===== src/rtl/eth_tx_arbiter.sv =====
// eth_tx_arbiter: per-frame arbiter for ARP/ICMP/UDP TX streams onto the MAC TX stream, with a beat watchdog.
// Define TX_ARB_STATS_EN to add per-source frame counters and a truncation counter.
module eth_tx_arbiter #(
    parameter int DATA_WIDTH = 64,
    parameter int KEEP_WIDTH = DATA_WIDTH / 8,
    parameter int PRIO_MODE  = 0,
    parameter int MAX_BEATS  = 190
) (
    input  logic                  tx_axis_aclk,
    input  logic                  tx_axis_areset,
    input  logic [DATA_WIDTH-1:0] arp_tx_axis_tdata,
    input  logic [KEEP_WIDTH-1:0] arp_tx_axis_tkeep,
    input  logic                  arp_tx_axis_tvalid,
    input  logic                  arp_tx_axis_tlast,
    input  logic                  arp_tx_axis_tuser,
    output logic                  arp_tx_axis_tready,
    input  logic [DATA_WIDTH-1:0] icmp_tx_axis_tdata,
    input  logic [KEEP_WIDTH-1:0] icmp_tx_axis_tkeep,
    input  logic                  icmp_tx_axis_tvalid,
    input  logic                  icmp_tx_axis_tlast,
    input  logic                  icmp_tx_axis_tuser,
    output logic                  icmp_tx_axis_tready,
    input  logic [DATA_WIDTH-1:0] udp_tx_axis_tdata,
    input  logic [KEEP_WIDTH-1:0] udp_tx_axis_tkeep,
    input  logic                  udp_tx_axis_tvalid,
    input  logic                  udp_tx_axis_tlast,
    input  logic                  udp_tx_axis_tuser,
    output logic                  udp_tx_axis_tready,
    output logic [DATA_WIDTH-1:0] mac_tx_axis_tdata,
    output logic [KEEP_WIDTH-1:0] mac_tx_axis_tkeep,
    output logic                  mac_tx_axis_tvalid,
    output logic                  mac_tx_axis_tlast,
    output logic                  mac_tx_axis_tuser,
    input  logic                  mac_tx_axis_tready,
    output logic [2:0]            arb_grant,
    output logic                  arb_busy
`ifdef TX_ARB_STATS_EN
    ,
    output logic [31:0]           arp_frame_cnt,
    output logic [31:0]           icmp_frame_cnt,
    output logic [31:0]           udp_frame_cnt,
    output logic [15:0]           trunc_cnt
`endif
);
    typedef enum logic [1:0] {IDLE, SEND, FLUSH} state_t;
    state_t     r_state, w_state_nxt;
    logic [2:0] r_grant, w_grant_nxt, w_req, w_last_v, w_user_v, w_ready;
    logic [2:0] w_rot, w_pick, w_rr, w_win;
    logic [1:0] r_ptr, w_ptr_nxt, w_gidx;
    logic [7:0] r_beat_cnt, w_beat_nxt;
    logic       w_src_valid, w_src_last, w_src_user, w_hs, w_trunc;
    assign w_req    = {udp_tx_axis_tvalid, icmp_tx_axis_tvalid, arp_tx_axis_tvalid};
    assign w_last_v = {udp_tx_axis_tlast, icmp_tx_axis_tlast, arp_tx_axis_tlast};
    assign w_user_v = {udp_tx_axis_tuser, icmp_tx_axis_tuser, arp_tx_axis_tuser};
    assign w_src_valid = |(w_req & r_grant);
    assign w_src_last  = |(w_last_v & r_grant);
    assign w_src_user  = |(w_user_v & r_grant);
    assign w_gidx = r_grant[2] ? 2'd2 : r_grant[1] ? 2'd1 : 2'd0;
    // Rotate requests so the source after the last grant sits at bit 0, pick lowest, rotate back.
    assign w_rot  = (r_ptr == 2'd0) ? {w_req[0], w_req[2:1]} : (r_ptr == 2'd1) ? {w_req[1:0], w_req[2]} : w_req;
    assign w_pick = w_rot & (~w_rot + 3'd1);
    assign w_rr   = (r_ptr == 2'd0) ? {w_pick[1:0], w_pick[2]} : (r_ptr == 2'd1) ? {w_pick[0], w_pick[2:1]} : w_pick;
    assign w_win  = (PRIO_MODE == 1) ? (w_req & (~w_req + 3'd1)) : w_rr;
    assign mac_tx_axis_tdata  = r_grant[0] ? arp_tx_axis_tdata : r_grant[1] ? icmp_tx_axis_tdata : udp_tx_axis_tdata;
    assign mac_tx_axis_tkeep  = r_grant[0] ? arp_tx_axis_tkeep : r_grant[1] ? icmp_tx_axis_tkeep : udp_tx_axis_tkeep;
    assign w_trunc            = (r_beat_cnt == 8'(MAX_BEATS - 1)) && !w_src_last;
    assign mac_tx_axis_tvalid = (r_state == SEND) && w_src_valid;
    assign mac_tx_axis_tlast  = w_src_last | w_trunc;
    assign mac_tx_axis_tuser  = w_src_user | w_trunc;
    assign w_hs = mac_tx_axis_tvalid && mac_tx_axis_tready;
    assign w_ready = (r_state == SEND) ? (r_grant & {3{mac_tx_axis_tready}}) : (r_state == FLUSH) ? r_grant : 3'b000;
    assign {udp_tx_axis_tready, icmp_tx_axis_tready, arp_tx_axis_tready} = w_ready;
    assign arb_grant = r_grant;
    assign arb_busy  = r_state != IDLE;
    always_comb begin
        w_state_nxt = r_state;
        w_grant_nxt = r_grant;
        w_ptr_nxt   = r_ptr;
        w_beat_nxt  = r_beat_cnt;
        case (r_state)
            IDLE: if (|w_req) begin
                w_grant_nxt = w_win;
                w_state_nxt = SEND;
            end
            SEND: if (w_hs) begin
                if (w_src_last) begin
                    w_state_nxt = IDLE;
                    w_grant_nxt = 3'b000;
                    w_ptr_nxt   = w_gidx;
                    w_beat_nxt  = 8'd0;
                end else begin
                    w_beat_nxt  = r_beat_cnt + 8'd1;
                    w_state_nxt = w_trunc ? FLUSH : SEND;
                end
            end
            FLUSH: if (w_src_valid && w_src_last) begin
                w_state_nxt = IDLE;
                w_grant_nxt = 3'b000;
                w_ptr_nxt   = w_gidx;
                w_beat_nxt  = 8'd0;
            end
            default: w_state_nxt = IDLE;
        endcase
    end
    always_ff @(posedge tx_axis_aclk) begin
        if (tx_axis_areset) begin
            r_state    <= IDLE;
            r_grant    <= 3'b000;
            r_ptr      <= 2'd2;
            r_beat_cnt <= 8'd0;
        end else begin
            r_state    <= w_state_nxt;
            r_grant    <= w_grant_nxt;
            r_ptr      <= w_ptr_nxt;
            r_beat_cnt <= w_beat_nxt;
        end
    end
`ifdef TX_ARB_STATS_EN
    always_ff @(posedge tx_axis_aclk) begin
        if (tx_axis_areset) begin
            arp_frame_cnt  <= 32'd0;
            icmp_frame_cnt <= 32'd0;
            udp_frame_cnt  <= 32'd0;
            trunc_cnt      <= 16'd0;
        end else begin
            if (w_hs && mac_tx_axis_tlast && r_grant[0]) arp_frame_cnt <= arp_frame_cnt + 32'd1;
            if (w_hs && mac_tx_axis_tlast && r_grant[1]) icmp_frame_cnt <= icmp_frame_cnt + 32'd1;
            if (w_hs && mac_tx_axis_tlast && r_grant[2]) udp_frame_cnt <= udp_frame_cnt + 32'd1;
            if (w_hs && w_trunc) trunc_cnt <= trunc_cnt + 16'd1;
        end
    end
`endif
endmodule

===== config.mk =====
export PLATFORM = ihp-sg13g2
export DESIGN_NAME = eth_tx_arbiter
export DESIGN_NICKNAME = d
export VERILOG_FILES = /design/src/rtl/eth_tx_arbiter.sv
export SDC_FILE = /design/constraint.sdc
export NUM_CORES = 1
export LEC_CHECK = 0
export ABC_AREA = 0
export BUFFER_PORTS_ARGS = -buffer_cell sg13g2_buf_2
export CAP_MARGIN = 30
export CORE_AREA = 18 18 153 156
export DETAILED_ROUTE_END_ITERATION = 8
export DIE_AREA = 0 0 171 174
export HOLD_SLACK_MARGIN = 0.02
export PLACE_DENSITY = 0.67
export SYNTH_ARGS = -nofsm -noshare
export SYNTH_HDL_FRONTEND = slang
export SYNTH_SLANG_ARGS = --single-unit

===== constraint.sdc =====
create_clock -name tx_axis_aclk -period 1.85 [get_ports tx_axis_aclk]
set_input_delay 0.4625 -clock tx_axis_aclk [delete_from_list [all_inputs] [get_ports tx_axis_aclk]]
set_output_delay 0.4625 -clock tx_axis_aclk [all_outputs]
set_load 0.01 [all_outputs]

==> results.py, run 1 <==
metrics = {
    "cts": {
        "cts_inserted_buffers": 5,
        "tritoncts": "done",
        "clk_pin_slew_worst_paths_ps": 40,
        "htree_levels": 2,
        "cts_buffer_depth": 2,
        "hold_buffers": 0,
        "cts-root-buf": "buf_4",
        "clk_latency_ps": 180,
        "clkSinkCount": 15,
    },
    "floorplanning": {
        "dieArea_um2": 29800,
        "die_h_um": 174,
        "start_util": 0.244,
        "core-area_um2": 18300,
        "num_tap_cells": 0,
        "die_w_um": 171,
        "io_pins": 310,
        "rows": 36,
    },
    "critical_path": {
        "r2r_slack_ps": 560,
        "worstPathArrival_ps": 1260,
        "crit_path_end_kind": "primary output",
        "worstPathRequired_ps": 1390,
        "regToRegStartpoint": "arb_grant[0]",
        "start_kind": "register",
        "rr_endpoint": "r_ptr[1]",
        "reg2regPathDepth": 6,
        "critPathMaxFanout": 8,
        "slowest_delay_ps": 260,
        "critPathKind": "reg -> out",
        "slowest_stage": "dfrbpq_2",
        "path_cells": "buf_8, buf_8, buf_1, buf_1, a21oi_1, o21ai_1, buf_2",
    },
    "sta": {
        "drv_fanout": 0,
        "skew_ps": 3.96,
        "setup_tns_ps": 0,
        "fmax_ghz": 0.581,
        "report.final.slew_viol_count": 0,
        "setup_viol": 0,
        "fin_crit_ps": 1720,
        "tightest_slew_ps": 339,
        "finalCritPeriodShare": 0.930,
        "rsz0062_at_grt": "false",
        "max-slew-margin-rel": 0.865,
        "hold_viol_final": 0,
    },
    "finish": {
        "area_growth_pct": 71.2,
        "drive_above_1_share": 0.417,
        "layout.nets": 1023,
        "fillers": 1284,
        "fin_cells": 794,
        "num_antenna_cells": 0,
    },
    "drt": {
        "first_iter_violations": 132,
        "wl_metal2_um": 9530,
        "drc": 0,
        "vias": 3947,
        "drtAntennaViolNets": 0,
        "dr_wl_metal4_um": 207,
        "firstDrtPassIters": 4,
        "viasPerCell": 4.97,
        "metal3_length_um": 9950,
        "wl_per_cell_um": 24.8,
        "drt-total-wl_um": 19700,
    },
    "global_routing": {
        "grt_max_degree": 9,
        "antenna_found_initial": 0,
        "grt_pass1_vias": 3872,
        "grt_pass1_wl_um": 27700,
        "gr-total-overflow": 0,
        "gr-usage-all-layers": 0.0824,
    },
    "run_status": {
        "status": "completed",
    },
    "pwr": {
        "vdd_ir_drop_max_mv": 1.97,
        "pwr_density_cell_nw_per_um2": 171,
        "p_leak_nw": 693,
        "p_total_mw": 1.31,
    },
    "synth": {
        "yosysTopAreaCell": "a21oi_1",
        "syn_area_per_cell_um2": 10.1,
        "synth.cell_area_um2": 4470,
        "netlist_instances": 441,
        "yosys-top-cells-area": "a21oi_1, o21ai_1, dfrbpq_1, nor2b_1, nand2_1",
        "synth_seq_cells": 15,
        "yosys_warnings": 1,
        "synth_cell_types": 28,
        "yosysTopAreaCellShare": 0.170,
        "ys_seq_area_frac": 0.164,
    },
    "flow_run": {
        "maxCapViolCount": 0,
    },
    "placed_design": {
        "port_buffers": 309,
        "place.gp.congestion": 0.624,
        "dp.cells": 788,
        "hpwl_um": 17900,
    },
    "worst_hold_path": {
        "holdPathStages": 2,
        "hold_path.class": "reg -> reg",
        "holdPathEnd": "r_ptr[0]",
        "worstHoldStart": "r_ptr[0]",
    },
}
-- Yosys cell counts --
cell type	count
nand2_1	85
nand3b_1	3
or4_1	2
nand4_1	1
nand2_2	1
or2_1	5
buf_2	1
buf_1	34
a21o_1	1
inv_1	5
xnor2_1	1
nand2b_2	1
or3_1	4
a21oi_1	84
nand2b_1	7
nor4_1	1
buf_8	2
nor2b_1	75
nand3_1	10
and2_1	6
mux2_1	1
nor2_1	5
tiehi	1
buf_4	2
o21ai_1	84
a22oi_1	3
a221oi_1	1
dfrbpq_1	15
-- power breakdown --
part	internal [mW]	switching, mW
Clock	0.100	0.0767
Combinational	0.353	0.326
Sequential	0.443	0.00725
Total	0.897	0.409
-- worst max-delay path, delay by kind of cell (launching register included) --
family	cells	cell delay, ps
DFF	1	260
AOI/OAI and AO/OA	2	200
buffers and inverters	5	620
-- placed cells by master, fill, tap and decap left out --
cell	n
a21o_1	1
a21oi_1	84
a221oi_1	1
a22oi_1	3
and2_1	6
buf_1	49
buf_2	319
buf_4	6
buf_8	3
dfrbpq_1	14
dfrbpq_2	1
inv_1	6
mux2_1	1
nand2_1	85
nand2_2	1
nand2b_1	7
nand2b_2	1
nand3_1	10
nand3b_1	3
nand4_1	1
nor2_1	5
nor2b_1	75
nor4_1	1
o21ai_1	84
or2_1	5
or3_1	4
or4_1	2
tiehi	15
xnor2_1	1
-- per-stage QoR --
step / hold WS [ps] / instance area, um^2 / setup WS (ps) / util
2_1_floorplan: 285 / 4570 / 550 / -
3_3_place_gp: 306 / 7570 / 303 / 0.414
3_5_place_dp: 302 / 7580 / 234 / 0.414
4_1_cts: 314 / 7650 / 18.5 / 0.418
5_1_grt: 344 / 7650 / 19.0 / 0.419
6_report: 312 / 7650 / 129 / 0.419
-- registers in the layout, summed over array words and instances (netlist names) --
signal and cells:
arb_grant 3, r_beat_cnt 8, r_ptr 2, r_state 2
-- cell families after synthesis --
family	synth area share
simple gates	0.392
compound gates	0.354
buf+inv	0.0804
flops	0.164
xor+xnor	0.00325
mux	0.00406
other cells	0.00162
-- metal layers --
metal	global-route usage	part of all wire	vias to the layer above
Metal1	-	-	2195
Metal2	0.184	0.48	1711
Metal3	0.148	0.51	39
Metal4	0.00104	0.011	2
Metal5	0	0.00010	-
-- cell type report --
class	count	area, um^2	area share
tie	15	109	0.0142
clock inverter	1	5.44	0.000711
multi-input combinational	381	3370	0.440
inverter	5	27.2	0.00356
clock buffer	5	72.6	0.00948
sequential	15	737	0.0962
timing repair buffer	372	3330	0.436
-- worst max path at each step --
stage                                 end          startpoint  slack (ps)
floorplan               mac_tx_axis_tuser  icmp_tx_axis_tlast         550
global placement        mac_tx_axis_tuser  icmp_tx_axis_tlast         300
detailed placement  mac_tx_axis_tdata[39]        arb_grant[1]         230
CTS                 mac_tx_axis_tdata[39]        arb_grant[1]          20
global route        mac_tx_axis_tdata[34]        arb_grant[1]          20
finish              mac_tx_axis_tdata[39]        arb_grant[1]         130
-- repair_timing --
action | CTS | global route
endpoints found under the setup margin | 0 | 13
setup buffers | 0 | 0
resized for setup | 0 | 1
Power figures use the tool's default switching activity.
==> inputs of run 2 (changes only) <==
==> config.mk (replaced) <==
export PLATFORM = ihp-sg13g2
export DESIGN_NAME = eth_tx_arbiter
export DESIGN_NICKNAME = d
export VERILOG_FILES = /design/src/rtl/eth_tx_arbiter.sv
export SDC_FILE = /design/constraint.sdc
export NUM_CORES = 1
export LEC_CHECK = 0
export ABC_AREA = 1
export BUFFER_PORTS_ARGS = -buffer_cell sg13g2_buf_2
export CAP_MARGIN = 30
export CORE_AREA = 18 18 156 159
export DETAILED_ROUTE_END_ITERATION = 8
export DIE_AREA = 0 0 174 177
export HOLD_SLACK_MARGIN = 0.02
export PLACE_DENSITY = 0.68
export SYNTH_ARGS = -nofsm -noshare
export SYNTH_HDL_FRONTEND = slang
export SYNTH_SLANG_ARGS = --single-unit
==> constraint.sdc (replaced) <==
create_clock -name tx_axis_aclk -period 1.4 [get_ports tx_axis_aclk]
set_input_delay 0.35 -clock tx_axis_aclk [delete_from_list [all_inputs] [get_ports tx_axis_aclk]]
set_output_delay 0.35 -clock tx_axis_aclk [all_outputs]
set_load 0.01 [all_outputs]
==> run 2 against run 1 <==
Clock power up 120%; critical path depth down 1; first-iteration DRC count up 110%; clock skew down 3.0 ps; area after synthesis up 4.4%; worst setup slack worse by 52 ps; register-to-register slack worse by 370 ps; non-clock buffer count unchanged; largest power group unchanged.
==> results.py, run 2 <==
metrics = {
    "cts": {
        "cts_setup_buffers": 0,
        "cts_buffer_depth": 2,
        "cts-root-buf": "buf_8",
        "cts_inserted_buffers": 5,
        "htree_levels": 2,
        "clk_latency_ps": 140,
        "hold_buffers": 0,
        "clkSinkCount": 15,
        "clk_pin_slew_worst_paths_ps": 20,
        "tritoncts": "done",
    },
    "sta": {
        "skew_ps": 0.976,
        "finalCritPeriodShare": 0.945,
        "tightest_slew_ps": 203,
        "report.final.slew_viol_count": 0,
        "fmax_ghz": 0.756,
        "max-slew-margin-rel": 0.919,
        "drv_fanout": 0,
        "fin_crit_ps": 1320,
        "hold_viol_final": 0,
        "setup_viol": 0,
        "holdWs_ps": 286,
    },
    "global_routing": {
        "gr-usage-all-layers": 0.0830,
        "antenna_found_initial": 0,
        "grt_pass1_vias": 4097,
        "gr-total-overflow": 0,
        "grt_pass1_wl_um": 28800,
        "grt_max_degree": 9,
    },
    "critical_path": {
        "critPathMaxFanout": 8,
        "r2r_slack_ps": 190,
        "path_cells": "buf_4, buf_1, buf_2, a21oi_1, a22oi_1, buf_2",
        "regToRegStartpoint": "arb_grant[1]",
        "slowest_delay_ps": 200,
        "crit_buf_inv": 4,
        "critPathTopFamily": "buffers and inverters",
        "crit_top_cell": "buf_2",
        "worstPathArrival_ps": 970,
        "worstPathRequired_ps": 1050,
        "critPathKind": "reg -> out",
        "rr_endpoint": "r_beat_cnt[4]",
        "start_kind": "register",
        "slowest_stage": "dfrbpq_1",
        "reg2regPathDepth": 10,
        "crit_path_end_kind": "primary output",
    },
    "floorplanning": {
        "num_tap_cells": 0,
        "rows": 37,
        "io_pins": 310,
        "die_h_um": 177,
        "dieArea_um2": 30800,
        "die_w_um": 174,
        "start_util": 0.242,
        "core-area_um2": 19300,
    },
    "synth": {
        "yosys_warnings": 1,
        "syn_area_per_cell_um2": 9.45,
        "ys_seq_area_frac": 0.157,
        "synth.cell_area_um2": 4670,
        "synthFlopType": "dfrbpq_1",
        "yosysTopAreaCellShare": 0.184,
        "netlist_instances": 494,
        "yosysTopAreaCell": "nand2_1",
        "yosys-top-cells-count": "nand2_1, inv_1, a21oi_1",
        "yosys-top-cells-area": "nand2_1, a21oi_1, a22oi_1, dfrbpq_1, inv_1",
        "yosysMostFrequentCell": "nand2_1",
        "synth_seq_cells": 15,
        "synth_cell_types": 24,
    },
    "finish": {
        "final_common_cell": "buf_2",
        "final_cell_mix": "buf_2, nand2_1, inv_1, a21oi_1, a22oi_1",
        "fillers": 1338,
        "largest_register_ffs": 8,
        "regArea_um2": 737,
        "num_antenna_cells": 0,
        "multi_input_area_um2": 3120,
        "layout.nets": 1078,
        "drive_above_1_share": 0.426,
        "top_register": "r_beat_cnt",
        "area_growth_pct": 71.7,
    },
    "drt": {
        "drtAntennaViolNets": 0,
        "metal3_length_um": 9450,
        "wl_metal2_um": 10500,
        "dr_wl_metal4_um": 400,
        "viasPerCell": 5.11,
        "firstDrtPassIters": 4,
        "drt-total-wl_um": 20300,
        "wl_per_cell_um": 23.9,
        "drc": 0,
        "top_layer": "Metal4",
        "first_iter_violations": 283,
        "vias": 4338,
    },
    "pwr": {
        "p_leak_nw": 737,
        "combinationalPowerShare": 0.547,
        "vdd_ir_drop_max_mv": 5.26,
        "p_clk_frac": 0.174,
        "power_switching_mw": 0.759,
        "switching_share": 0.343,
        "p_total_mw": 2.21,
        "p_int_mw": 1.45,
        "seq_power_share": 0.279,
        "pwr_density_cell_nw_per_um2": 276,
    },
    "placed_design": {
        "hpwl_um": 18200,
        "place.gp.congestion": 0.626,
        "port_buffers": 309,
    },
    "worst_hold_path": {
        "holdPathStages": 2,
        "holdPathEnd": "r_beat_cnt[5]",
        "hold_path.class": "reg -> reg",
        "worstHoldStart": "r_beat_cnt[5]",
    },
    "flow_run": {
        "maxCapViolCount": 0,
    },
    "run_status": {
        "status": "completed",
    },
}
==> run 2: worst max-delay path by stage <==
| stage | startpoint | cells past startpoint | endpoint |
|---|---|---|---|
| finish | arb_grant[0] | 6 | mac_tx_axis_tdata[63] |
| global route | arb_grant[1] | 6 | mac_tx_axis_tdata[22] |
| CTS | arb_grant[0] | 6 | mac_tx_axis_tdata[1] |
| detailed placement | udp_tx_axis_tvalid | 10 | r_beat_cnt[0] |
| global placement | icmp_tx_axis_tvalid | 10 | r_beat_cnt[0] |
| floorplan | arb_grant[1] | 5 | mac_tx_axis_tdata[62] |
==> run 2: power groups by stage <==
| stage | Sequential (mW) | Clock [mW] | Combinational [mW] |
|---|---|---|---|
| 3_5_place_dp | 0.620 | 0 | 1.18 |
| 2_1_floorplan | 0.616 | 0 | 0.544 |
| 5_1_grt | 0.618 | 0.413 | 1.32 |
| 3_3_place_gp | 0.620 | 0 | 1.18 |
| 6_report | 0.617 | 0.385 | 1.21 |
| 4_1_cts | 0.615 | 0.393 | 1.19 |
==> run 2: cells by family (layout without fill, tap and decap cells) <==
| family | Yosys count | after routing | synth area share |
|---|---|---|---|
| other | 1 | 15 | 0.00156 |
| XOR/XNOR | 3 | 3 | 0.00933 |
| buffers and inverters | 127 | 468 | 0.174 |
| AO/OA/AOI/OAI | 162 | 162 | 0.342 |
| AND/OR/NAND/NOR | 186 | 186 | 0.315 |
| flip-flops | 15 | 15 | 0.157 |
==> run 2: layout make-up <==
class,instances,area share
flip-flops and latches,15,0.0919
repair buffers,372,0.429
clock buffers,5,0.0147
tie cells,15,0.0136
multi-input cells,351,0.389
clock inverters,1,0.000679
inverters,90,0.0616
==> run 2: repair_timing <==
item / 4_1_cts / 5_1_grt
gates resized for setup: 2 / 23
endpoints found under the hold margin: 0 / 0
pin swaps: 0 / 1
setup endpoints to repair: 22 / 56
==> run 2: worst reg2reg max path, stage delays in order, from the launching register on <==
cell and delay, ps:
dfrbpq_2 210, buf_4 120, nand2_2 40, nand3_1 70, nand2_1 80, nand2_2 50
nand2_2 60, nor2_2 150, buf_8 130, nand3_1 90, a21oi_1 90
==> run 2: stage by stage <==
stage | util | setup WS, ps | cell area (um^2) | TNS (ps) | std cells
finish | 0.416 | 76.6 | 8010 | 0 | 849
global route | 0.416 | -7.83 | 8010 | -7.83 | 849
CTS | 0.413 | 2.40 | 7950 | 0 | 849
detailed placement | 0.406 | 64.4 | 7820 | 0 | 843
global placement | 0.406 | 88.6 | 7820 | 0 | 843
floorplan | - | 255 | 4770 | 0 | 508
==> run 2: routing by layer <==
metal | GRT usage | vias to the layer above
Metal4 | 0 | 0
Metal1 | - | 2335
Metal2 | 0.202 | 1924
Metal3 | 0.138 | 79
Metal5 | 0 | -
